This run uses the IHP SG13G2 PDK with a modified .lib file. The gates' delay, capacitance and power values were changed, so the results differ from those of the original IHP SG13G2. The other PDK files (.lef, .gds, wire RC) are unchanged.

===== src/rtl/vga_pkg.sv =====
// Shared constants for the VGA scan-out path and the PSDRAM line fetcher.
package vga_pkg;

  localparam int HLINES = 640;
  localparam int VLINES = 480;
  localparam int HMAX   = HLINES - 1;
  localparam int VMAX   = VLINES - 1;

  localparam int ADR_W = 23;
  localparam int DAT_W = 16;

  localparam logic [1:0] S_IDLE  = 2'd0;
  localparam logic [1:0] S_READ  = 2'd1;
  localparam logic [1:0] S_DRAIN = 2'd2;
  localparam logic [1:0] S_DONE  = 2'd3;

  typedef enum logic [1:0] {
    ST_IDLE  = S_IDLE,
    ST_READ  = S_READ,
    ST_DRAIN = S_DRAIN,
    ST_DONE  = S_DONE
  } state_t;

endpackage


===== src/rtl/line_addr_gen.sv =====
// PSDRAM word address of the first pixel pair of a line.
module line_addr_gen #(
  parameter int                         LINE_WORDS = vga_pkg::HLINES / 2,
  parameter logic [vga_pkg::ADR_W-1:0]  BASE_ADR   = '0
) (
  input  logic [8:0]                line,
  output logic [vga_pkg::ADR_W-1:0] adr
);
  import vga_pkg::*;

  logic [ADR_W-1:0] line_w;
  logic [ADR_W-1:0] offset;

  assign line_w = {{(ADR_W-9){1'b0}}, line};

  // 320 = 256 + 64, so the default geometry needs no multiplier
  generate
    if (LINE_WORDS == 320) begin : g_shift
      assign offset = (line_w << 8) + (line_w << 6);
    end else begin : g_mul
      assign offset = line_w * ADR_W'(LINE_WORDS);
    end
  endgenerate

  assign adr = BASE_ADR + offset;

endmodule


===== src/rtl/psram_line_fetch.sv =====
// Fetches one display line from PSDRAM by asynchronous word reads and
// writes it byte-serially (even pixel = low byte) into the scan-out line buffer.
module psram_line_fetch #(
  parameter int                        HLINES   = vga_pkg::HLINES,
  parameter int                        VLINES   = vga_pkg::VLINES,
  parameter int                        RD_WAIT  = 4,
  parameter logic [vga_pkg::ADR_W-1:0] BASE_ADR = '0
) (
  input  logic                        clk,
  input  logic                        reset,
  input  logic                        line_req,
  input  logic [8:0]                  line_num,
  input  logic [vga_pkg::DAT_W-1:0]   MemDataIn,
  output logic [vga_pkg::ADR_W-1:0]   MemAdr,
  output logic                        MemOE,
  output logic                        MemWR,
  output logic                        RamCE,
  output logic                        RamLB,
  output logic                        RamUB,
  output logic                        wr_en,
  output logic [9:0]                  wr_addr,
  output logic [7:0]                  wr_data,
  output logic                        busy,
  output logic                        done,
  output logic                        overrun,
  output logic                        bad_line
);
  import vga_pkg::*;

  localparam int         WORDS     = HLINES / 2;
  localparam int         CW        = $clog2(RD_WAIT);
  localparam logic [CW-1:0] CNT_LAST  = CW'(RD_WAIT - 1);
  localparam logic [8:0]    WORD_LAST = 9'(WORDS - 1);
  localparam logic [8:0]    LINE_LAST = 9'(VLINES - 1);

  state_t           state;
  logic [8:0]       line_q;
  logic [8:0]       word_idx;
  logic [8:0]       wr_word;
  logic [CW-1:0]    cnt;
  logic [DAT_W-1:0] word_q;
  logic [1:0]       wpend;
  logic             drain_ph;
  logic [8:0]       sel_line;
  logic [ADR_W-1:0] line_base;

  // In IDLE the base address must already reflect the incoming request
  assign sel_line = (state == ST_IDLE) ? line_num : line_q;

  line_addr_gen #(
    .LINE_WORDS (WORDS),
    .BASE_ADR   (BASE_ADR)
  ) u_line_addr_gen (
    .line (sel_line),
    .adr  (line_base)
  );

  always_ff @(posedge clk) begin
    if (reset) begin
      state    <= ST_IDLE;
      line_q   <= '0;
      word_idx <= '0;
      wr_word  <= '0;
      cnt      <= '0;
      word_q   <= '0;
      wpend    <= 2'd0;
      drain_ph <= 1'b0;
      MemAdr   <= '0;
      MemOE    <= 1'b1;
      MemWR    <= 1'b1;
      RamCE    <= 1'b1;
      RamLB    <= 1'b0;
      RamUB    <= 1'b0;
      wr_en    <= 1'b0;
      wr_addr  <= '0;
      wr_data  <= '0;
      busy     <= 1'b0;
      done     <= 1'b0;
      overrun  <= 1'b0;
      bad_line <= 1'b0;
    end else begin
      MemWR <= 1'b1;
      RamLB <= 1'b0;
      RamUB <= 1'b0;
      done  <= 1'b0;

      // Two-beat byte writer; runs under the next word's wait time
      case (wpend)
        2'd1: begin
          wr_en   <= 1'b1;
          wr_addr <= {wr_word, 1'b0};
          wr_data <= word_q[7:0];
          wpend   <= 2'd2;
        end
        2'd2: begin
          wr_en   <= 1'b1;
          wr_addr <= {wr_word, 1'b1};
          wr_data <= word_q[15:8];
          wpend   <= 2'd0;
        end
        default: wr_en <= 1'b0;
      endcase

      if (line_req && (state != ST_IDLE))
        overrun <= 1'b1;

      case (state)
        ST_IDLE: begin
          busy  <= 1'b0;
          RamCE <= 1'b1;
          MemOE <= 1'b1;
          if (line_req) begin
            if (line_num <= LINE_LAST) begin
              line_q   <= line_num;
              word_idx <= '0;
              cnt      <= '0;
              MemAdr   <= line_base;
              busy     <= 1'b1;
              RamCE    <= 1'b0;
              MemOE    <= 1'b0;
              state    <= ST_READ;
            end else begin
              bad_line <= 1'b1;
            end
          end
        end
        ST_READ: begin
          if (cnt == CNT_LAST) begin
            cnt     <= '0;
            word_q  <= MemDataIn;
            wr_word <= word_idx;
            wpend   <= 2'd1;
            if (word_idx == WORD_LAST) begin
              drain_ph <= 1'b0;
              state    <= ST_DRAIN;
            end else begin
              word_idx <= word_idx + 9'd1;
              MemAdr   <= line_base + {{(ADR_W-9){1'b0}}, word_idx} + ADR_W'(1);
            end
          end else begin
            cnt <= cnt + CW'(1);
          end
        end
        ST_DRAIN: begin
          RamCE    <= 1'b1;
          MemOE    <= 1'b1;
          drain_ph <= 1'b1;
          if (drain_ph)
            state <= ST_DONE;
        end
        ST_DONE: begin
          done  <= 1'b1;
          state <= ST_IDLE;
        end
        default: state <= ST_IDLE;
      endcase
    end
  end

endmodule


===== config.mk =====
export PLATFORM = ihp-sg13g2
export DESIGN_NAME = psram_line_fetch
export DESIGN_NICKNAME = d
export VERILOG_FILES = /design/src/rtl/vga_pkg.sv /design/src/rtl/line_addr_gen.sv /design/src/rtl/psram_line_fetch.sv
export SDC_FILE = /design/constraint.sdc
export NUM_CORES = 1
export LEC_CHECK = 0
export BUFFER_PORTS_ARGS = -buffer_cell sg13g2_buf_2
export CORE_MARGIN = 22
export CORE_UTILIZATION = 52
export DETAILED_ROUTE_END_ITERATION = 6
export HOLD_SLACK_MARGIN = 0.12
export LIB_FILES = /design/modified/sg13g2_stdcell_typ_1p20V_25C.lib
export PLACE_DENSITY = 0.78
export RECOVER_POWER = 25
export SLEW_MARGIN = 20
export SYNTH_ARGS = -nofsm -noshare
export SYNTH_HDL_FRONTEND = slang
export SYNTH_SLANG_ARGS = --single-unit
export TNS_END_PERCENT = 1

===== constraint.sdc =====
create_clock -name clk -period 1.15 [get_ports clk]
set_input_delay 0.115 -clock clk [delete_from_list [all_inputs] [get_ports clk]]
set_output_delay 0.115 -clock clk [all_outputs]
set_load 0.01 [all_outputs]

===== ihp-sg13g2_excerpts/config.mk =====
# From ihp-sg13g2/config.mk (excerpt)
# A value set with ?= is a default, which the design's own settings replace.
export DONT_USE_CELLS += \
sg13g2_lgcp_1 \
sg13g2_sighold \
sg13g2_slgcp_1 \
sg13g2_dfrbp_2
export CORE_MARGIN ?= 17.5
export PLACE_DENSITY ?= 0.65
export MIN_ROUTING_LAYER    ?= Metal2
export MAX_ROUTING_LAYER    ?= Metal5

===== ihp-sg13g2_excerpts/tech.lef =====
# From ihp-sg13g2/lef/sg13g2_tech.lef (excerpt)
LAYER Metal2
  TYPE ROUTING ;
  DIRECTION VERTICAL ;
  PITCH 0.48 ;
  WIDTH 0.20 ;
END Metal2
LAYER Metal3
  TYPE ROUTING ;
  DIRECTION HORIZONTAL ;
  PITCH 0.42 ;
  WIDTH 0.20 ;
END Metal3
LAYER Metal4
  TYPE ROUTING ;
  DIRECTION VERTICAL ;
  PITCH 0.48 ;
  WIDTH 0.20 ;
END Metal4
LAYER Metal5
  TYPE ROUTING ;
  DIRECTION HORIZONTAL ;
  PITCH 0.42 ;
  WIDTH 0.20 ;
END Metal5
# From ihp-sg13g2/lef/sg13g2_stdcell.lef (excerpt)
SITE CoreSite
  CLASS CORE ;
  SIZE 0.48 BY 3.78 ;
END CoreSite

===== ihp-sg13g2_excerpts/setRC.tcl =====
# From ihp-sg13g2/setRC.tcl (excerpt)
# kohm/um and pF/um, for estimates until the routed wires are extracted.
set_layer_rc -layer Metal2 -resistance 2.53519E-03 -capacitance 1.69121E-04
set_layer_rc -layer Metal3 -resistance 1.54329E-03 -capacitance 1.82832E-04
set_layer_rc -layer Metal4 -resistance 6.31424E-04 -capacitance 1.66454E-04
set_layer_rc -layer Metal5 -resistance 6.84051E-04 -capacitance 8.57431E-05
set_wire_rc -signal -resistance 2.07259E-03 -capacitance 1.73072E-04
set_wire_rc -clock -resistance 2.48603E-03 -capacitance 1.44812E-04

===== ihp-sg13g2_excerpts/modified/cells.lib =====
/* modified .lib (not the original values) */
/* Excerpt of the modified library that the flow read. It holds, for a selection of cell families,
   the type with the most instances after synthesis of the first run. Some cells of the worst setup
   path after layout of the first run are included. Some of that path's arcs have their delay table,
   with only the index points near the path's slews and loads. Of an arc's conditions, only those
   that set its delay on the path are kept. Further tables are examples, with their first few index
   points only. Everything else is left out. */
/* /design/modified/sg13g2_stdcell_typ_1p20V_25C.lib (modified) */
library (sg13g2_stdcell_typ_1p20V_25C) {
  delay_model : table_lookup;
  capacitive_load_unit (1,pf);
  leakage_power_unit : "1pW";
  time_unit : "1ns";
  voltage_unit : "1V";
  nom_voltage : 1.2;
  power_lut_template (POWER_7x7ds1) {
    variable_1 : input_transition_time;
    variable_2 : total_output_net_capacitance;
  }
  lu_table_template (TIMING_DELAY_7x7ds1) {
    variable_1 : input_net_transition;
    variable_2 : total_output_net_capacitance;
  }
  power_lut_template (passive_POWER_7x1ds1) {
    variable_1 : input_transition_time;
  }
  cell (sg13g2_a21oi_1) {
    area : 9.072;
    cell_leakage_power : 87.0025;
    pin (Y) {
      direction : "output";
      function : "!((A1*A2)+B1)";
      max_capacitance : 0.3;
      internal_power () {
        related_pin : "B1";
        rise_power (POWER_7x7ds1) {
          index_1 ("0.0186, 0.0966, 0.174");
          index_2 ("0.001, 0.0234");
          values ( \
            "0.00306464, 0.00367611", \
            "0.00298341, 0.00333601", \
            "0.00319386, 0.0032314" \
          );
        }
      }
    }
    pin (A1) {
      direction : "input";
      capacitance : 0.00226044;
    }
    pin (A2) {
      direction : "input";
      capacitance : 0.00228712;
    }
    pin (B1) {
      direction : "input";
      capacitance : 0.00215872;
    }
  }
  cell (sg13g2_a221oi_1) {
    area : 14.5152;
    pin (Y) {
      direction : "output";
      function : "!((A1*A2)+(B1*B2)+C1)";
      max_capacitance : 0.3;
      timing () {
        related_pin : "B2";
        timing_sense : negative_unate;
        timing_type : combinational;
        when : "(A1 * !A2 * B1 * !C1)";
        cell_rise (TIMING_DELAY_7x7ds1) {
          index_1 ("0.0186, 0.0966");
          index_2 ("0.001, 0.0234");
          values ( \
            "0.065475, 0.187209", \
            "0.0831229, 0.20593" \
          );
        }
      }
    }
    pin (A1) {
      direction : "input";
      capacitance : 0.00222491;
    }
    pin (A2) {
      direction : "input";
      capacitance : 0.00225185;
    }
    pin (B1) {
      direction : "input";
      capacitance : 0.0021934;
    }
    pin (B2) {
      direction : "input";
      capacitance : 0.00226544;
    }
    pin (C1) {
      direction : "input";
      capacitance : 0.00214193;
    }
  }
  cell (sg13g2_and3_1) {
    area : 12.7008;
    cell_leakage_power : 90.9304;
    pin (X) {
      direction : "output";
      function : "(A*B*C)";
      max_capacitance : 0.3;
      timing () {
        related_pin : "A";
        timing_sense : positive_unate;
        timing_type : combinational;
        cell_rise (TIMING_DELAY_7x7ds1) {
          index_1 ("0.0186, 0.0966");
          index_2 ("0.001, 0.0234");
          values ( \
            "0.0494452, 0.0910294", \
            "0.066935, 0.1088" \
          );
        }
      }
    }
    pin (A) {
      direction : "input";
      capacitance : 0.00207929;
    }
    pin (B) {
      direction : "input";
      capacitance : 0.00206182;
    }
    pin (C) {
      direction : "input";
      capacitance : 0.00206843;
    }
  }
  cell (sg13g2_buf_1) {
    area : 7.2576;
    cell_leakage_power : 40.8173;
    pin (X) {
      direction : "output";
      function : "A";
      max_capacitance : 0.3;
    }
    pin (A) {
      direction : "input";
      capacitance : 0.00196915;
    }
  }
  cell (sg13g2_buf_8) {
    area : 23.5872;
    pin (X) {
      direction : "output";
      function : "A";
      max_capacitance : 2.4;
      timing () {
        related_pin : "A";
        timing_sense : positive_unate;
        timing_type : combinational;
        cell_rise (TIMING_DELAY_7x7ds1) {
          index_1 ("0.0966, 0.174, 0.3294");
          index_2 ("0.001, 0.1872");
          values ( \
            "0.0749428, 0.134156", \
            "0.0946208, 0.155405", \
            "0.123075, 0.18743" \
          );
        }
      }
    }
    pin (A) {
      direction : "input";
      capacitance : 0.00745223;
    }
  }
  cell (sg13g2_dfrbpq_1) {
    area : 48.9888;
    cell_leakage_power : 275.679;
    pin (Q) {
      direction : "output";
      function : "IQ";
      max_capacitance : 0.3;
    }
    pin (CLK) {
      direction : "input";
      capacitance : 0.00202187;
      internal_power () {
        rise_power (passive_POWER_7x1ds1) {
          index_1 ("0.0186, 0.0966");
          values ( \
            "0.0186691, 0.0180162" \
          );
        }
      }
    }
    pin (D) {
      direction : "input";
      capacitance : 0.00103632;
    }
    pin (RESET_B) {
      direction : "input";
      capacitance : 0.00371326;
    }
    ff (IQ,IQN) {
      clear : "RESET_B'";
      clocked_on : "CLK";
      next_state : "D";
    }
  }
  cell (sg13g2_dfrbpq_2) {
    area : 50.8032;
    pin (Q) {
      direction : "output";
      function : "IQ";
      max_capacitance : 0.6;
      timing () {
        related_pin : "CLK";
        timing_sense : non_unate;
        timing_type : rising_edge;
        cell_fall (TIMING_DELAY_7x7ds1) {
          index_1 ("0.0186, 0.0966, 0.174");
          index_2 ("0.001, 0.0468");
          values ( \
            "0.16346, 0.224586", \
            "0.200286, 0.261341", \
            "0.225094, 0.286144" \
          );
        }
      }
    }
    pin (CLK) {
      direction : "input";
      capacitance : 0.00202871;
    }
    pin (D) {
      direction : "input";
      capacitance : 0.00103899;
    }
    pin (RESET_B) {
      direction : "input";
      capacitance : 0.00374543;
    }
    ff (IQ,IQN) {
      clear : "RESET_B'";
      clocked_on : "CLK";
      next_state : "D";
    }
  }
  cell (sg13g2_inv_1) {
    area : 5.4432;
    cell_leakage_power : 24.5712;
    pin (Y) {
      direction : "output";
      function : "!(A)";
      max_capacitance : 0.3;
      timing () {
        related_pin : "A";
        timing_sense : negative_unate;
        timing_type : combinational;
        cell_rise (TIMING_DELAY_7x7ds1) {
          index_1 ("0.0186, 0.0966, 0.174");
          index_2 ("0.001, 0.0234");
          values ( \
            "0.0154235, 0.0636727", \
            "0.0298751, 0.0955342", \
            "0.0370945, 0.120773" \
          );
        }
      }
    }
    pin (A) {
      direction : "input";
      capacitance : 0.00217926;
    }
  }
  cell (sg13g2_mux2_1) {
    area : 18.144;
    cell_leakage_power : 98.5356;
    pin (X) {
      direction : "output";
      function : "(!S*A0)+(S*A1)";
      max_capacitance : 0.3;
      timing () {
        related_pin : "A0";
        timing_sense : positive_unate;
        timing_type : combinational;
        cell_fall (TIMING_DELAY_7x7ds1) {
          index_1 ("0.0186, 0.0966");
          index_2 ("0.001, 0.0234");
          values ( \
            "0.0738609, 0.130428", \
            "0.0978751, 0.155271" \
          );
        }
      }
    }
    pin (A0) {
      direction : "input";
      capacitance : 0.00241908;
    }
    pin (A1) {
      direction : "input";
      capacitance : 0.00250961;
    }
    pin (S) {
      direction : "input";
      capacitance : 0.00439377;
    }
  }
  cell (sg13g2_mux2_2) {
    area : 19.9584;
    pin (X) {
      direction : "output";
      function : "(!S*A0)+(S*A1)";
      max_capacitance : 0.6;
      timing () {
        related_pin : "S";
        timing_sense : negative_unate;
        timing_type : combinational;
        when : "(A0 * !A1)";
        cell_fall (TIMING_DELAY_7x7ds1) {
          index_1 ("0.0186, 0.0966");
          index_2 ("0.001, 0.0468, 0.078");
          values ( \
            "0.12157, 0.181301, 0.210208", \
            "0.146921, 0.206844, 0.235602" \
          );
        }
      }
    }
    pin (A0) {
      direction : "input";
      capacitance : 0.00241171;
    }
    pin (A1) {
      direction : "input";
      capacitance : 0.00250148;
    }
    pin (S) {
      direction : "input";
      capacitance : 0.0043867;
    }
  }
  cell (sg13g2_nand2_1) {
    area : 7.2576;
    cell_leakage_power : 49.5598;
    pin (Y) {
      direction : "output";
      function : "!(A*B)";
      max_capacitance : 0.3;
      internal_power () {
        related_pin : "B";
        rise_power (POWER_7x7ds1) {
          index_1 ("0.0186, 0.0966");
          index_2 ("0.001, 0.0234, 0.039");
          values ( \
            "0.00212915, 0.00229019, 0.00226325", \
            "0.00196264, 0.0021416, 0.00214727" \
          );
        }
      }
    }
    pin (A) {
      direction : "input";
      capacitance : 0.00196243;
    }
    pin (B) {
      direction : "input";
      capacitance : 0.00202512;
    }
  }
  cell (sg13g2_nand3b_1) {
    area : 12.7008;
    pin (Y) {
      direction : "output";
      function : "!(!A_N*B*C)";
      max_capacitance : 0.3;
      timing () {
        related_pin : "C";
        timing_sense : negative_unate;
        timing_type : combinational;
        cell_fall (TIMING_DELAY_7x7ds1) {
          index_1 ("0.0966, 0.174");
          index_2 ("0.001, 0.0234, 0.039");
          values ( \
            "0.0664729, 0.177022, 0.250119", \
            "0.0795054, 0.197362, 0.271411" \
          );
        }
      }
    }
    pin (A_N) {
      direction : "input";
      capacitance : 0.00151134;
    }
    pin (B) {
      direction : "input";
      capacitance : 0.0020217;
    }
    pin (C) {
      direction : "input";
      capacitance : 0.00203309;
    }
  }
  cell (sg13g2_nor2_1) {
    area : 7.2576;
    cell_leakage_power : 61.3634;
    pin (Y) {
      direction : "output";
      function : "!(A+B)";
      max_capacitance : 0.3;
    }
    pin (A) {
      direction : "input";
      capacitance : 0.0026758;
    }
    pin (B) {
      direction : "input";
      capacitance : 0.00256877;
    }
  }
  cell (sg13g2_nor2_2) {
    area : 10.8864;
    pin (Y) {
      direction : "output";
      function : "!(A+B)";
      max_capacitance : 0.3;
      timing () {
        related_pin : "A";
        timing_sense : negative_unate;
        timing_type : combinational;
        cell_rise (TIMING_DELAY_7x7ds1) {
          index_1 ("0.0186, 0.0966");
          index_2 ("0.001, 0.0234");
          values ( \
            "0.036243, 0.0977068", \
            "0.0577099, 0.125946" \
          );
        }
      }
    }
    pin (A) {
      direction : "input";
      capacitance : 0.00510692;
    }
    pin (B) {
      direction : "input";
      capacitance : 0.0049318;
    }
  }
  cell (sg13g2_o21ai_1) {
    area : 9.072;
    cell_leakage_power : 56.988;
    pin (Y) {
      direction : "output";
      function : "!((A1+A2)*B1)";
      max_capacitance : 0.3;
      timing () {
        related_pin : "A1";
        timing_sense : negative_unate;
        timing_type : combinational;
        cell_rise (TIMING_DELAY_7x7ds1) {
          index_1 ("0.0186, 0.0966");
          index_2 ("0.001, 0.0234, 0.039");
          values ( \
            "0.0608258, 0.203501, 0.301195", \
            "0.086767, 0.232989, 0.330942" \
          );
        }
      }
    }
    pin (A1) {
      direction : "input";
      capacitance : 0.00262981;
    }
    pin (A2) {
      direction : "input";
      capacitance : 0.00260567;
    }
    pin (B1) {
      direction : "input";
      capacitance : 0.00250351;
    }
  }
  cell (sg13g2_or3_1) {
    area : 12.7008;
    cell_leakage_power : 85.3461;
    pin (X) {
      direction : "output";
      function : "(A+B+C)";
      max_capacitance : 0.3;
      timing () {
        related_pin : "A";
        timing_sense : positive_unate;
        timing_type : combinational;
        cell_rise (TIMING_DELAY_7x7ds1) {
          index_1 ("0.0186, 0.0966, 0.174");
          index_2 ("0.001, 0.0234");
          values ( \
            "0.0464806, 0.0951818", \
            "0.0759182, 0.124903", \
            "0.0959321, 0.145704" \
          );
        }
      }
    }
    pin (A) {
      direction : "input";
      capacitance : 0.00176408;
    }
    pin (B) {
      direction : "input";
      capacitance : 0.00171879;
    }
    pin (C) {
      direction : "input";
      capacitance : 0.00163409;
    }
  }
  cell (sg13g2_tiehi) {
    area : 7.2576;
    cell_leakage_power : 24.9684;
    pin (L_HI) {
      direction : "output";
      function : "1";
    }
  }
  cell (sg13g2_xnor2_1) {
    area : 14.5152;
    cell_leakage_power : 109.07;
    pin (Y) {
      direction : "output";
      function : "!(A^B)";
      max_capacitance : 0.3;
      timing () {
        related_pin : "A";
        timing_sense : non_unate;
        timing_type : combinational;
        cell_rise (TIMING_DELAY_7x7ds1) {
          index_1 ("0.0186, 0.0966");
          index_2 ("0.001, 0.0234");
          values ( \
            "0.0484125, 0.165909", \
            "0.0729246, 0.194539" \
          );
        }
      }
    }
    pin (A) {
      direction : "input";
      capacitance : 0.00410391;
    }
    pin (B) {
      direction : "input";
      capacitance : 0.00371447;
    }
  }
}

# results with the modified .lib
# == Word level (Yosys, flattened, before mapping) ==
# Cells that the tools add are included.
# word_totals
ram_bits,0
latch_bits,0
in_bits,28
ff_bits,97
rom_bits,0
out_inout_bits,51
n_memories,0
# classes
magnitude_cmp,1
n_shift,0
bitwise,1
n_addsub,5
muxes,36
div,0
mul,0
n_reduce_logical,15
eq_ne,13
# op_table
operator,count
$mux W23,4
$pmux W23 S2,1
$mux W9,5
$add A23 B1 Y23 const B,1
$add A23 B9 Y23,1
$mux W2,10
$pmux W10 S2,1
$add A17 B15 Y18,1
$pmux W9 S2,1
$pmux W8 S2,1
$reduce_and A3 Y1,4
$ne A2 B2 Y1 const B,5
$reduce_and A5 Y1,2
$reduce_bool A2 Y1,5
$add A9 B1 Y9 const B,1
$eq A9 B9 Y1 const B,1
$le A9 B9 Y1 const B,1
$eq A2 B2 Y1 const B,4
$mux W1,8
$pmux W2 S2,2
$pmux W2 S4,1
$eq A2 B1 Y1 const B,2
$pmux W1 S2,2
$add A2 B1 Y2 const B,1
other kinds (6),6

# == Longest topological paths before layout ==
# Gate-level depths: netlist of the first run.
# depth
ltp_word,8
ltp_mapped,13

# == Modules after synthesis ==
# A second synthesis of the first run with hierarchy kept.
# unflattened
hier_cells,711
hier_area_um2,10613.7
# by_module_without_submodules
mod,area_each_um2,n_inst,cells_each
psram_line_fetch,9695.7,1,621
line_addr_gen,918.0,1,90

# == Worst setup path before layout of the first run ==
# Ideal clock, no wire load.
# synth_path
path_kind,register to register
start,register state[1]
end,register MemAdr[16] (netlist bit)
t_required_ps,1027
path_slack_ps,-103
n_path_buf,3
period_less_slack_ps,1253
setup_ps,123
t_arrival_ps,1130
stages_incl_launch_ff,12
path_cell_list,dfrbpq_1 buf_16 nor2_2 buf_8 mux2_2 buf_8 a22oi_1 or3_1 mux2_1 nor4_2 nand3b_1 a221oi_1
# synth_via
elab_chain_cells,8
word_cells_on_any_way,17
classes_between,add/sub: 3; eq/ne: 5; mux: 6; reduce/logical: 3
# synth_rtl
item,line_no,rtl
start: declaration,psram_line_fetch.sv:36,state_t state;
start signal: assignment,psram_line_fetch.sv:60,state <= ST_IDLE;
start signal: assignment,psram_line_fetch.sv:121,state <= ST_READ;
start signal: assignment,psram_line_fetch.sv:135,state <= ST_DRAIN;
$logic_not A2 Y1,"psram_line_fetch.sv:48, psram_line_fetch.sv:107",
$mux W9,psram_line_fetch.sv:48,assign sel_line = (state == ST_IDLE) ? line_num : line_q;
$add A17 B15 Y18,line_addr_gen.sv:19,assign offset = (line_w << 8) + (line_w << 6);
$add A23 B9 Y23,psram_line_fetch.sv:138,"MemAdr <= line_base + {{(ADR_W-9){1'b0}}, word_idx} + ADR_W'(1);"
$add A23 B1 Y23,psram_line_fetch.sv:138,
$mux W23,psram_line_fetch.sv:133,if (word_idx == WORD_LAST) begin
$mux W23,psram_line_fetch.sv:128,if (cnt == CNT_LAST) begin
$pmux W23 S2,psram_line_fetch.sv:107,case (state)
end signal: assignment,psram_line_fetch.sv:117,MemAdr <= line_base;
end signal: assignment,psram_line_fetch.sv:138,
end: declaration,psram_line_fetch.sv:14,"output logic [vga_pkg::ADR_W-1:0] MemAdr,"
# Parallel ways exist; a longest one is shown, timed or not. The select of a mux whose other input is x is not followed.
# A chain may end at the register's enable or synchronous reset.

# == Worst setup path after layout of the first run ==
# Same ends and word-level chain as after synthesis.

# == The excerpt's cells in the synthesized netlist of the first run ==
# synth_cells_by_type
cell_type,count,area_um2
nand2_1,130,943.5
a21oi_1,89,807.4
dfrbpq_1,86,4213.0
buf_1,57,413.7
nor2_1,39,283.0
inv_1,22,119.8
o21ai_1,21,190.5
mux2_1,18,326.6
xnor2_1,13,188.7
a221oi_1,11,159.7
and3_1,7,88.9
or3_1,4,50.8
buf_8,3,70.8
mux2_2,2,39.9
nand3b_1,2,25.4
nor2_2,1,10.9
tiehi,1,7.3
types not in the excerpt (19),120,1318.4
total,626,9258.2

# == Cell delays on the worst setup path of the routed design of the first run ==
# Loads are pin plus wire capacitance. Wire resistance can move a delay away from a plain table lookup.
# layout_path_start
path_kind,register to register
launch_clk_at_ns,0.2446
# layout_path_arcs
cell_type,arc,edge_in_out,input_wire_delay_ns,input_slew_ns,load_cap_pF,cell_delay_ns
dfrbpq_2,CLK -> Q,rise -> fall,0.0000,0.0274,0.0165,0.1882
nor2_2,A -> Y,fall -> rise,0.0002,0.0374,0.0216,0.0991
buf_8,A -> X,rise -> rise,0.0004,0.0968,0.0256,0.0827
mux2_2,S -> X,rise -> fall,0.0004,0.0233,0.0265,0.1562
buf_1,A -> X,fall -> fall,0.0003,0.0548,0.0109,0.0740
nor2_2,B -> Y,fall -> rise,0.0002,0.0346,0.0132,0.0680
nor4_1,D -> Y,rise -> fall,0.0002,0.0660,0.0048,0.0477
mux2_1,A0 -> X,fall -> fall,0.0000,0.0413,0.0059,0.0932
nor4_2,C -> Y,fall -> rise,0.0001,0.0322,0.0158,0.1694
nand3b_1,C -> Y,rise -> fall,0.0004,0.1708,0.0080,0.1155
a221oi_1,B2 -> Y,fall -> rise,0.0001,0.0768,0.0053,0.1022
# layout_path_end
t_arrival_ns,1.4432
t_required_ns,1.2611
path_slack_ns,-0.1820

# results with the modified .lib
==> metrics.md, run 1 <==
| Metric | Value |
|---|---|
| Initial Util | 0.5264 |
| Power per cell area | about 900 nW/um^2 |
| Total grt overflow | 0 |
| Pre-antenna DRT Iters | 5 |
| Final worst-path cycle share | 1.158 |
| Global Route Usage Sum | 0.08813 |
| Cell mode on critical path | nor2_2 |
| Crit-path slowest cell | dfrbpq_2 |
| Number of global-route vias before repair | 4,839 |
| Vias | about 5,200 |
| Post-route ant nets | 0 |
| CP required | 1.26 ns |
| Util after Layout | 0.6584 |
| Cells along the critical path | nor2_2, buf_8, mux2_2, buf_1, nor2_2, nor4_1, mux2_1, nor4_2, nand3b_1, a221oi_1 |
| Skew final | between 0.004 and 0.005 ns |
| Final GP Congestion | 0.4997 |
| Tap cells | 0 |
| I/O pin total | 79 |
| Worst r2r dst | MemAdr[16] |
| CTS sink count | 86 |
| CTS buffer count | 17 |
| Gate Count Post-Synth | ~630 |
| Detail Placement HPWL | 15,390 um |
| Layout area overhead | 25.08% |
| Worst-margin pin slew | 0.2450 ns |
| Synth Area per Inst | 14.79 um^2 |
| Count of cell types in the netlist | 36 |
| Sequential power share | 0.670 |
| Violated checks | max-fanout violations, negative setup slack |
| R2r setup slk | -0.18 ns |
| Max-Cap Viols | 0 |
| Hold path endpoint | bad_line |
| Die area | 31,480 um^2 |
| Port Buffer Count | 70 |
| Min-delay src | line_num[5] |
| Clk pwr share | 0.232 |
| Clock transition at path regs | 0.03 ns |
| Max-fanout violation count | 1 |
| Fmax | 0.7507 GHz |
| Status | finished, violations left |
| Die height | 177.4 um |
| Syn Std Cell Area | 9259 um^2 |
| H-tree lvl count | 4 |
| Ys Warns | 1 |
| Final Max Slew Viols | 0 |
| Combinational Power Share | 0.098 |
| Leakage power | 199.5 nW |
| Number of antenna violations at the first check in global routing | 0 |
| Seq/Total Area, Yosys | 0.4551 |
| Slew Limit Headroom | 0.9023 |
| R2R depth | 10 |
| Die X | about 180 um |
| Crit Path Max Fanout | 6 |
| CP max stage delay | 0.19 ns |
| 1st-iter DRT viols | 353 |
| Critical path class | flip-flop to flip-flop |
| RSZ-0062 raised after global routing | true |
| CTS tree | built |
| Most frequent cells in the layout | 130 x nand2_1, 110 x buf_1, 89 x a21oi_1 |
| Critical path launch point type | flip-flop |
| Inserted Diodes | 0 |
| Worst min path class | input port to flip-flop |
| Hold Path Stages | 6 |
| CP top delay family | simple AND/OR/NAND/NOR gates |
| Nets | 887 |
| Fillers | about 890 |
| First-pass GRT wire length | 31,820 um |
| Setup violators final | 27 |
| Pin count of the biggest net entering global routing | 17 |
| Buffers from clock root to sink, at most | 2 |
| Drt wl/cell | 23.54 um |
| Final WL | 20,530 um |
| Post-route minimum period | between 1 and 1.5 ns |
| CP Capture Type | flip-flop |
| Post-synthesis sequential element count | 86 |
| Root Driver | buf_4 |
| Smallest setup slack after layout | -0.1821 ns |
| Buf+Inv Stages, Crit Path | 2 |
| CORE AREA | approximately 18,000 um^2 |
| Remaining DRCs | 0 |
| Final Hold Viols | 0 |
| Layout cell share with drive strength beyond 1 | 0.1112 |
| Sw frac | 0.1127 |
| Clock Latency Late Sink | 0.24 ns |
| Cell row count | 35 |
| Switching pwr | 1.186 mW |
| Internal power | 9.341 mW |
| Maximum vdd drop | 13.07 mV |
| Crit path DAT | 1.44 ns |
| Worst slack at placement | -0.1706 ns |
| Vias/cell | about 6 |
| Most common cell after layout, fill and taps aside | nand2_1 |
| RR Startpoint | state[1] |
[per-layer routing]
| metal | routed length [um] | global-route usage | vias up |
|---|---|---|---|
| Metal4 | 1525 | 0.001310 | 6 |
| Metal3 | 7653 | 0.1188 | 270 |
| Metal2 | 11320 | 0.2487 | 2327 |
| Metal5 | 33 | 0 | - |
| Metal1 | - | - | 2552 |
[worst reg2reg max path: cells and delay by family (launching register included)]
family / cells / stage delay [ns]
compound gates: 1 / 0.10
buf+inv: 2 / 0.15
flops: 1 / 0.19
mux: 2 / 0.25
simple gates: 5 / 0.51
[flip-flops by register name (all words and copies together), names as in the netlist, 8 cells and up]
name,flops
word_q,16
MemAdr,12
wr_addr,10
line_q,9
word_idx,9
wr_word,9
wr_data,8
[synth_stat cells]
cell type,count,share of area
xnor2_1,13,0.020
nor4_2,2,0.0047
tiehi,1,0.00078
nor4_1,12,0.014
or3_1,4,0.0055
and3_1,7,0.0096
buf_4,1,0.0016
nor2_2,1,0.0012
tielo,1,0.00078
buf_8,3,0.0076
and2_1,4,0.0039
nor2b_1,10,0.0098
buf_2,13,0.013
nand3_1,16,0.016
and4_1,4,0.0063
nand2b_1,5,0.0049
o21ai_1,21,0.021
a21o_1,6,0.0082
or2_1,3,0.0029
nor2_1,39,0.031
nand3b_1,2,0.0027
dfrbpq_1,86,0.46
mux2_1,18,0.035
nor3_2,1,0.0018
nand4_1,4,0.0047
a22oi_1,17,0.020
a221oi_1,11,0.017
xor2_1,9,0.014
mux2_2,2,0.0043
inv_1,22,0.013
or4_1,1,0.0016
nor3_1,10,0.0098
nand2_1,130,0.10
buf_1,57,0.045
buf_16,1,0.0049
a21oi_1,89,0.087
[final cells by class]
type                    instances  area [um^2]  area share
multi-input cells             441         4280      0.3696
flip-flops and latches         86         4217      0.3641
repair buffers                197         1800      0.1554
tie cells                      94        682.2     0.05891
clock buffers                  22        428.2     0.03697
inverters                      22        119.8     0.01034
clock inverters                10        54.43    0.004700
[logic make-up after synthesis]
family                 count (synthesis)  share of synthesized area
buffers and inverters                 97                    0.08447
flip-flops                            86                     0.4551
XOR/XNOR                              22                    0.03449
multiplexers                          20                    0.03959
AO/OA/AOI/OAI                        144                     0.1532
AND/OR/NAND/NOR                      255                     0.2316
other                                  2                   0.001568
[worst max path at each step]
| stage | from | to | slack, ns | depth (start not counted) |
|---|---|---|---|---|
| 3_3_place_gp | state[1] | MemAdr[16] | -0.04 | 9 |
| 3_5_place_dp | state[1] | MemAdr[16] | -0.17 | 9 |
| 2_1_floorplan | state[1] | MemAdr[16] | -0.07 | 11 |
| 4_1_cts | state[0] | MemAdr[16] | -0.15 | 9 |
| 6_report | state[1] | MemAdr[16] | -0.18 | 10 |
| 5_1_grt | state[1] | MemAdr[16] | -0.24 | 10 |
[what timing repair did]
item	in CTS	in global routing
gates cloned	0	0
hold buffers	26	0
setup endpoints to repair	27	37
endpoints found under the hold margin	32	0
gates resized for setup	7	7
setup buffers	4	4
pin swaps	8	10
[metrics by stage]
stage          total power, mW  instance area, um^2  instances  hold WS, ns  setup TNS (ns)
2_1_floorplan            7.741                 9956        718       0.1900         -0.1937
3_3_place_gp             7.963                10610        806       0.2364         -0.2011
3_5_place_dp             7.992                10610        806       0.2394          -1.559
4_1_cts                  10.53                11580        868       0.1979          -1.734
5_1_grt                  10.77                11580        872       0.2214          -4.664
6_report                 10.53                11580        872       0.2074          -1.850
[power groups by stage]
| stage | Combinational [mW] | Clock [mW] | Sequential [mW] |
|---|---|---|---|
| finish | 1.03 | 2.44 | 7.06 |
| global route | 1.11 | 2.60 | 7.06 |
| CTS | 0.992 | 2.48 | 7.06 |
| detailed placement | 0.880 | 0 | 7.11 |
| global placement | 0.855 | 0 | 7.11 |
| floorplan | 0.642 | 0 | 7.10 |
Power figures use the tool's default switching activity.
==> inputs of run 2 (changes only) <==
--- a/config.mk
+++ b/config.mk
@@ -7,11 +7,12 @@
 export LEC_CHECK = 0
 export BUFFER_PORTS_ARGS = -buffer_cell sg13g2_buf_2
 export CORE_MARGIN = 22
-export CORE_UTILIZATION = 52
+export CORE_UTILIZATION = 53
+export CTS_BUF_LIST = sg13g2_buf_2 sg13g2_buf_4 sg13g2_buf_8
 export DETAILED_ROUTE_END_ITERATION = 6
 export HOLD_SLACK_MARGIN = 0.12
 export LIB_FILES = /design/modified/sg13g2_stdcell_typ_1p20V_25C.lib
-export PLACE_DENSITY = 0.78
+export PLACE_DENSITY = 0.79
 export RECOVER_POWER = 25
 export SLEW_MARGIN = 20
 export SYNTH_ARGS = -nofsm -noshare
# results with the modified .lib
==> run 2 against run 1 <==
  * The run still ends with max-fanout violations, negative setup slack unresolved
  * Clock skew grew 0.0016 ns
  * Critical path depth is 3 higher
  * Final cell count increased by 2.3%
  * Clock power shrank 2%
  * Critical path type unchanged
  * Largest power group unchanged
==> metrics.md, run 2 (synthesis gave the netlist of run 1 again) <==
| Metric | Value |
|---|---|
| Maximum vdd drop | 15.23 mV (+17%) |
| Remaining DRCs | 0 (unchanged) |
| Final Non-Filler Cells | 892 (+2.3%) |
| Metal3 wire len | 7752 um (+1.3%) |
| Most frequent cells in the layout | 130 x nand2_1, 118 x buf_1, 87 x tiehi |
| CTS tree | built |
| Most common cell after layout, fill and taps aside | nand2_1 |
| Cell row count | 34 (-2.9%) |
| Hold path endpoint | line_q[1] |
| H-tree lvl count | 4 (unchanged) |
| Layout cell share with drive strength beyond 1 | 0.1357 (+0.02441) |
| Largest register FFs | 16 (unchanged) |
| Final worst-path cycle share | 1.136 (-0.02256) |
| CTS sink count | 86 (unchanged) |
| Vias/cell | 5.753 (-2.7%) |
| Worst min path class | input port to flip-flop |
| Final Hold Viols | 0 (unchanged) |
| First-pass GRT wire length | 31,050 um (-2.4%) |
| Buffers from clock root to sink, at most | 2 (unchanged) |
| Tap cells | 0 (unchanged) |
| Detail Placement HPWL | 15,060 um (-2.2%) |
| I/O pin total | 79 (unchanged) |
| Crit Path Max Fanout | 6 (unchanged) |
| Post-route minimum period | 1.306 ns (-0.02594 ns) |
| DP Cell Count | 813 (+0.87%) |
| Port Buffer Count | 70 (unchanged) |
| CORE AREA | 16,960 um^2 (-3.6%) |
| Post-route ant nets | 0 (unchanged) |
| Largest register by flop count | word_q |
| CP Capture Type | flip-flop |
| Slew Limit Headroom | 0.9217 (+0.01938) |
| Max-Cap Viols | 0 (unchanged) |
| Largest registers | word_q: 16 flops, MemAdr: 12 flops, wr_addr: 10 flops |
| Worst slack at placement | -0.09353 ns (+0.07705 ns) |
| Setup violators final | 8 (-70%) |
| Crit path DAT | 1.44 ns (about the same) |
| Critical path launch point type | flip-flop |
| Hold_ws | 0.2386 ns (+0.03123 ns) |
| Nets | 907 (+2.3%) |
| Clock transition at path regs | 0.03 ns (about the same) |
| Pre-antenna DRT Iters | 4 (-1) |
| Skew final | 0.005745 ns (+0.001623 ns) |
| Number of antenna violations at the first check in global routing | 0 (unchanged) |
| Root Driver | buf_4 |
| R2R depth | 13 (+3) |
| Final GP Congestion | 0.5089 (+1.8%) |
| Violated checks | max-fanout violations, negative setup slack |
| Die height | 176.2 um (-0.71%) |
| 1st-iter DRT viols | 285 (-19%) |
| Hold Path Stages | 5 (-1) |
| Die area | 31,040 um^2 (-1.4%) |
| Inserted Diodes | 0 (unchanged) |
| Power per cell area | 890.2 nW/um^2 (-2.1%) |
| Drt wl/cell | 22.75 um (-3.4%) |
| CTS buffer count | 17 (unchanged) |
| Final Max Slew Viols | 0 (unchanged) |
| Die X | 176.2 um (-0.71%) |
| Total grt overflow | 0 (unchanged) |
| Global Route Usage Sum | 0.08544 (-0.002688) |
| Initial Util | 0.5458 (+0.01942) |
| Min-delay src | line_num[1] |
| RSZ-0062 raised after global routing | true |
| Pin count of the biggest net entering global routing | 17 (unchanged) |
| Vias | 5,132 (-0.45%) |
| RR Startpoint | state[1] |
| Worst r2r dst | MemAdr[14] |
| Worst-margin pin slew | 0.1964 ns (-0.04859 ns) |
| CP required | 1.28 ns (+0.02 ns) |
| Final WL | 20,300 um (-1.1%) |
| Layout area overhead | 28.42% |
| Critical path class | flip-flop to flip-flop |
| Clock Latency Late Sink | 0.25 ns (about the same) |
| Number of global-route vias before repair | 4,832 (-0.14%) |
| Max-fanout violation count | 1 (unchanged) |
| Fmax | 0.7656 GHz (+2.0%) |
| Status | finished, violations left |
| Smallest setup slack after layout | -0.1561 ns (+0.02594 ns) |
| R2r setup slk | -0.16 ns (+0.03 ns) |
| Metal2 WL | 11,460 um (+1.3%) |
| Routed Metal4 length | 1072 um (-30%) |
| Leakage power | 175.6 nW (-12%) |
## run 2: changes by cell type in the layout (fill, tap and decap cells not counted), sizes merged
| cell | delta |
|---|---|
| inv | +5 |
| buf | +15 |
## run 2: timing repair
action / CTS / global route
hold endpoints to repair: 40 / 0
hold buffers: 26 / 0
pin swaps: 14 / 15
setup endpoints to repair: 30 / 51
setup buffers: 8 / 13
gates resized for setup: 19 / 24
## run 2: layout make-up
| cell class | count | area, um^2 |
|---|---|---|
| inverters | 22 | 119.8 |
| tie cells | 94 | 682.2 |
| fillers | 827 | 5075 |
| flip-flops and latches | 86 | 4217 |
| clock buffers | 17 | 391.9 |
| multi-input cells | 441 | 4371 |
| clock inverters | 15 | 81.65 |
| repair buffers | 217 | 2027 |
## run 2: how the worst max path moves through the flow
stage	from	end	slack (ns)	cells after the start
3_5_place_dp	state[1]	MemAdr[15]	-0.09	9
3_3_place_gp	state[0]	MemAdr[15]	-0.03	10
6_report	state[1]	MemAdr[14]	-0.16	13
4_1_cts	state[0]	MemAdr[16]	-0.06	11
2_1_floorplan	state[1]	MemAdr[16]	-0.07	11
5_1_grt	state[1]	MemAdr[15]	-0.20	13
## run 2: per-stage QoR
| step | area [um^2] | utilization | power (mW) | TNS (ns) |
|---|---|---|---|---|
| 2_1_floorplan | 9956 | - | 7.741 | -0.1937 |
| 3_3_place_gp | 10660 | 0.6283 | 7.978 | -0.1262 |
| 3_5_place_dp | 10660 | 0.6283 | 8.007 | -1.073 |
| 4_1_cts | 11720 | 0.6906 | 10.52 | -0.3577 |
| 5_1_grt | 11890 | 0.7009 | 10.82 | -1.885 |
| 6_report | 11890 | 0.7009 | 10.58 | -0.8138 |
## run 2: critical path: stages (launching register included)
cell	delay (ns)
dfrbpq_2	0.19
nor2_2	0.07
buf_2	0.08
buf_8	0.06
mux2_2	0.11
nor2_2	0.05
buf_1	0.06
nor4_2	0.15
nor4_2	0.06
nor4_2	0.13
buf_2	0.09
buf_1	0.06
xnor2_1	0.08
a21oi_1	0.04
## run 2: report_power, final
part	switching [mW]	internal [mW]	total, mW
registers	0.0361	7.02	7.06
logic	0.459	0.682	1.14
clock network	0.720	1.67	2.39
total	1.22	9.37	10.6
## run 2: layer usage
| metal | global-route usage | vias to the layer above | share of wire |
|---|---|---|---|
| Metal1 | - | 2603 | - |
| Metal2 | 0.2407 | 2317 | 0.56 |
| Metal3 | 0.1153 | 210 | 0.38 |
| Metal4 | 0.001465 | 2 | 0.053 |
| Metal5 | 0 | - | 0.00044 |
==> inputs of run 3 (changes only) <==
--- a/config.mk
+++ b/config.mk
@@ -7,15 +7,16 @@
 export LEC_CHECK = 0
 export BUFFER_PORTS_ARGS = -buffer_cell sg13g2_buf_2
 export CORE_MARGIN = 22
-export CORE_UTILIZATION = 53
+export CORE_UTILIZATION = 60
 export CTS_BUF_LIST = sg13g2_buf_2 sg13g2_buf_4 sg13g2_buf_8
 export DETAILED_ROUTE_END_ITERATION = 6
 export HOLD_SLACK_MARGIN = 0.12
 export LIB_FILES = /design/modified/sg13g2_stdcell_typ_1p20V_25C.lib
-export PLACE_DENSITY = 0.79
+export PLACE_DENSITY = 0.83
 export RECOVER_POWER = 25
 export SLEW_MARGIN = 20
 export SYNTH_ARGS = -nofsm -noshare
 export SYNTH_HDL_FRONTEND = slang
+export SYNTH_HIERARCHICAL = 1
 export SYNTH_SLANG_ARGS = --single-unit
 export TNS_END_PERCENT = 1
==> constraint.sdc (replaced) <==
create_clock -name clk -period 1.5 [get_ports clk]
set_input_delay 0.15 -clock clk [delete_from_list [all_inputs] [get_ports clk]]
set_output_delay 0.15 -clock clk [all_outputs]
set_load 0.01 [all_outputs]
# results with the modified .lib
==> run 3 against run 2 <==
  * The flow still finishes with violations (max-fanout violations, negative setup slack)
  * Power shrank 17%
  * Flip-flop and latch count increased by 11
  * Final cell count up 8.1%
  * Sequential share of layout area rose by 1.6 points
  * Clock power is 22% lower
  * Synthesized cell count up 14%
  * Via count rose by 5.6%
  * Fmax shrank 16%
  * Wire length rose by 2.0%
  * Global-route usage up 0.47 points
  * Critical path type unchanged
  * Largest cell class unchanged
==> metrics.md, run 3 <==
| Metric | Value |
|---|---|
| Status | finished, violations left |
| Violated checks | max-fanout violations, negative setup slack |
| Vias | 5,420 (+5.6%) |
| Switching pwr | 0.9699 mW (-20%) |
| I/O pin total | 79 (unchanged) |
| Drt wl/cell | 21.48 um (-5.6%) |
| Largest registers | MemAdr: 23 flops, word_q: 16 flops, wr_addr: 10 flops |
| Internal power | 7.825 mW (-16%) |
| Maximum vdd drop | 10.70 mV (-30%) |
| Setup violators final | 7 (-1) |
| CP required | 1.63 ns (+0.35 ns) |
| Initial Util | 0.6056 (+0.05981) |
| Slew Limit Headroom | 0.8637 (-0.05797) |
| Port Buffer Count | 75 (+7.1%) |
| Max Used Layer | Metal4 |
| Layout cell share with drive strength beyond 1 | 0.1203 (-0.01532) |
| CTS buffer count | 17 (unchanged) |
| CTS sink count | 97 (+13%) |
| Global Route Usage Sum | 0.09013 (+0.004690) |
| Final WL | 20,700 um (+2.0%) |
| Primary FF master, synth | dfrbpq_1 |
| Die height | 177.0 um (+0.47%) |
| CTS tree | built |
| R2r setup slk | -0.05 ns (+0.11 ns) |
| Top cells by area, synth | dfrbpq_1 45%, nand2_1 9.0%, a21oi_1 6.4% |
| Tap cells | 0 (unchanged) |
| Worst slack at placement | -0.04618 ns (+0.04735 ns) |
| CP Capture Point | MemAdr[16] |
| Final GP Congestion | 0.5088 (about the same) |
| Worst-margin pin slew | 0.3417 ns (+0.1454 ns) |
| 1st-iter DRT viols | 364 (+28%) |
| Largest register FFs | 23 (+7) |
| Crit path DAT | 1.68 ns (+0.24 ns) |
| Most frequent cells in the layout | 130 x nand2_1, 98 x tiehi, 97 x dfrbpq_1 |
| Die area | 31,330 um^2 (+0.95%) |
| Most common cell after layout, fill and taps aside | nand2_1 |
| Smallest setup slack after layout | -0.05008 ns (+0.1060 ns) |
| Root Driver | buf_4 |
| Final Max Slew Viols | 0 (unchanged) |
| Clock Latency Late Sink | 0.25 ns (about the same) |
| Post-synthesis sequential element count | 97 (+13%) |
| Skew final | 0.003676 ns (-0.002069 ns) |
| Final Non-Filler Cells | 964 (+8.1%) |
| Seq/Total Area, Yosys | 0.4477 (-0.007343) |
| Share of the synthesized area in the top cell type | 0.4477 (-0.007343) |
| Hold Path Stages | 2 (-3) |
| Cells along the critical path | nor2_2, buf_4, nand2_1, o21ai_1, buf_1, buf_1, o21ai_1, a221oi_1, a21oi_2, xnor2_1, and2_1, and2_1, nand4_1, buf_2, or4_1, nand3_1 |
| RR Startpoint | state[0] |
| Xor/xnor cell area share of the yosys netlist | 0.05470 (+0.02021) |
| Max-fanout violation count | 1 (unchanged) |
| Clock transition at path regs | 0.03 ns (about the same) |
| Nets | 979 (+7.9%) |
| Util after Layout | 0.7312 (+0.03030) |
| H-tree lvl count | 4 (unchanged) |
| Largest family of logic cells by synthesized area | simple AND/OR/NAND/NOR gates |
| Crit Path Max Fanout | 8 (+2) |
| Gate Count Post-Synth | 711 (+14%) |
| Most common cell in the netlist | nand2_1 |
| Critical path origin | state[0] |
| Post-synthesis simple-gate area fraction | 0.2393 (+0.007684) |
| Commonest cells in the netlist | 131 x nand2_1, 97 x dfrbpq_1, 75 x a21oi_1 |
| Number of antenna violations at the first check in global routing | 0 (unchanged) |
| Post-synthesis mux area share | 0.01197 (-0.02762) |
| CP Capture Type | flip-flop |
| Critical path class | flip-flop to flip-flop |
| Synth Area per Inst | 14.93 um^2 (+0.93%) |
| Power per cell area | 686.3 nW/um^2 (-23%) |
| Layout area overhead | 20.73% |
| Compound-Gate Fraction of Synth Area | 0.1483 (-0.004851) |
| Sequential power share | 0.698 (+0.031) |
| Max-Cap Viols | 0 (unchanged) |
| First-pass GRT wire length | 33,110 um (+6.6%) |
| Detail Placement HPWL | 15,720 um (+4.4%) |
| Worst r2r dst | MemAdr[16] |
| Leakage power | 169.1 nW (-3.7%) |
| Number of global-route vias before repair | 5,238 (+8.4%) |
| Inserted Diodes | 0 (unchanged) |
| Min-delay src | wr_addr[5] |
| Ys Warns | 4 (+3) |
| Metal2 WL | 11,900 um (+3.8%) |
| Cell row count | 35 (+2.9%) |
| Total grt overflow | 0 (unchanged) |
| Overall power | 8.795 mW (-17%) |
| Metal3 wire len | 7904 um (+2.0%) |
| Combinational Power Share | 0.091 (-0.017) |
| Buffers from clock root to sink, at most | 2 (unchanged) |
| Post-route ant nets | 0 (unchanged) |
| DP Cell Count | 891 (+9.6%) |
| Syn Std Cell Area | 10,610 um^2 (+15%) |
| Remaining DRCs | 0 (unchanged) |
| CORE AREA | 17,530 um^2 (+3.3%) |
| Pre-antenna DRT Iters | 5 (+1) |
| Sw frac | 0.1103 (-0.004522) |
| Clk pwr share | 0.211 (-0.015) |
| Final Hold Viols | 0 (unchanged) |
| Largest register by flop count | MemAdr |
| Die X | 177.0 um (+0.47%) |
| Fmax | 0.6451 GHz (-16%) |
| Worst min path class | flip-flop to flip-flop |
| CP max stage delay | 0.17 ns (-0.02 ns) |
| R2R depth | 16 (+3) |
| RSZ-0062 raised after global routing | true |
| Post-synth top area cell | dfrbpq_1 |
| Critical path launch point type | flip-flop |
| Final worst-path cycle share | 1.033 (-0.1024) |
| Count of cell types in the netlist | 37 (+2.8%) |
| Post-route minimum period | 1.550 ns (+0.2440 ns) |
| Crit-path slowest cell | dfrbpq_1 |
| Pin count of the biggest net entering global routing | 17 (unchanged) |
| Vias/cell | 5.622 (-2.3%) |
| Routed Metal4 length | 898 um (-16%) |
run 3: layout make-up:
type | count | area (um^2)
clock buffers | 17 | 391.9
inverters | 22 | 119.8
multi-input cells | 509 | 4850
repair buffers | 193 | 1814
fillers | 818 | 4712
clock inverters | 15 | 81.65
flip-flops and latches | 97 | 4752
tie cells | 111 | 805.6
run 3: power by group through the flow:
stage,combinational [mW],sequential [mW],clock [mW]
final,0.799,6.14,1.86
after global routing,0.872,6.14,1.99
after CTS,0.764,6.14,1.90
after detailed placement,0.687,6.19,0
after global placement,0.671,6.19,0
after floorplan,0.542,6.19,0
run 3: layer usage:
metal   vias to the layer above  GRT usage
Metal1                     2836          -
Metal2                     2396     0.2538
Metal4                        0   0.002337
Metal3                      188     0.1212
Metal5                        -          0
run 3: how the worst min path moves through the flow:
| stage | endpoint | slack [ns] |
|---|---|---|
| 2_1_floorplan | word_q[10] | 0.23 |
| 3_3_place_gp | overrun | 0.24 |
| 3_5_place_dp | wr_addr[5] | 0.24 |
| 4_1_cts | wr_addr[5] | 0.25 |
| 5_1_grt | wr_addr[3] | 0.26 |
| 6_report | wr_addr[5] | 0.25 |
run 3: through the flow:
stage          hold slack [ns]  setup TNS, ns  instance area, um^2
2_1_floorplan           0.2250       -0.08709                11470
5_1_grt                 0.2554         -1.398                12820
3_3_place_gp            0.2374              0                11760
4_1_cts                 0.2488              0                12740
3_5_place_dp            0.2417        -0.2094                11760
6_report                0.2469        -0.2171                12820
run 3: worst max-delay path: cells and delay by family, from the launching register on:
family          cells  cell delay, ns
flops               1            0.17
xor+xnor            1            0.08
simple gates        7            0.49
buf+inv             4            0.41
compound gates      4            0.28
run 3: logic make-up after synthesis:
kind of cell,after synthesis
AO/OA/AOI/OAI,163
XOR/XNOR,40
buffers and inverters,102
flip-flops,97
multiplexers,7
other,3
AND/OR/NAND/NOR,299
run 3: timing repair:
item,4_1_cts,5_1_grt
setup endpoints to repair,6,11
pin swaps,5,4
cloned,0,0
setup buffers,9,5
hold endpoints to repair,27,0
hold buffers,27,0
resized for setup,3,10
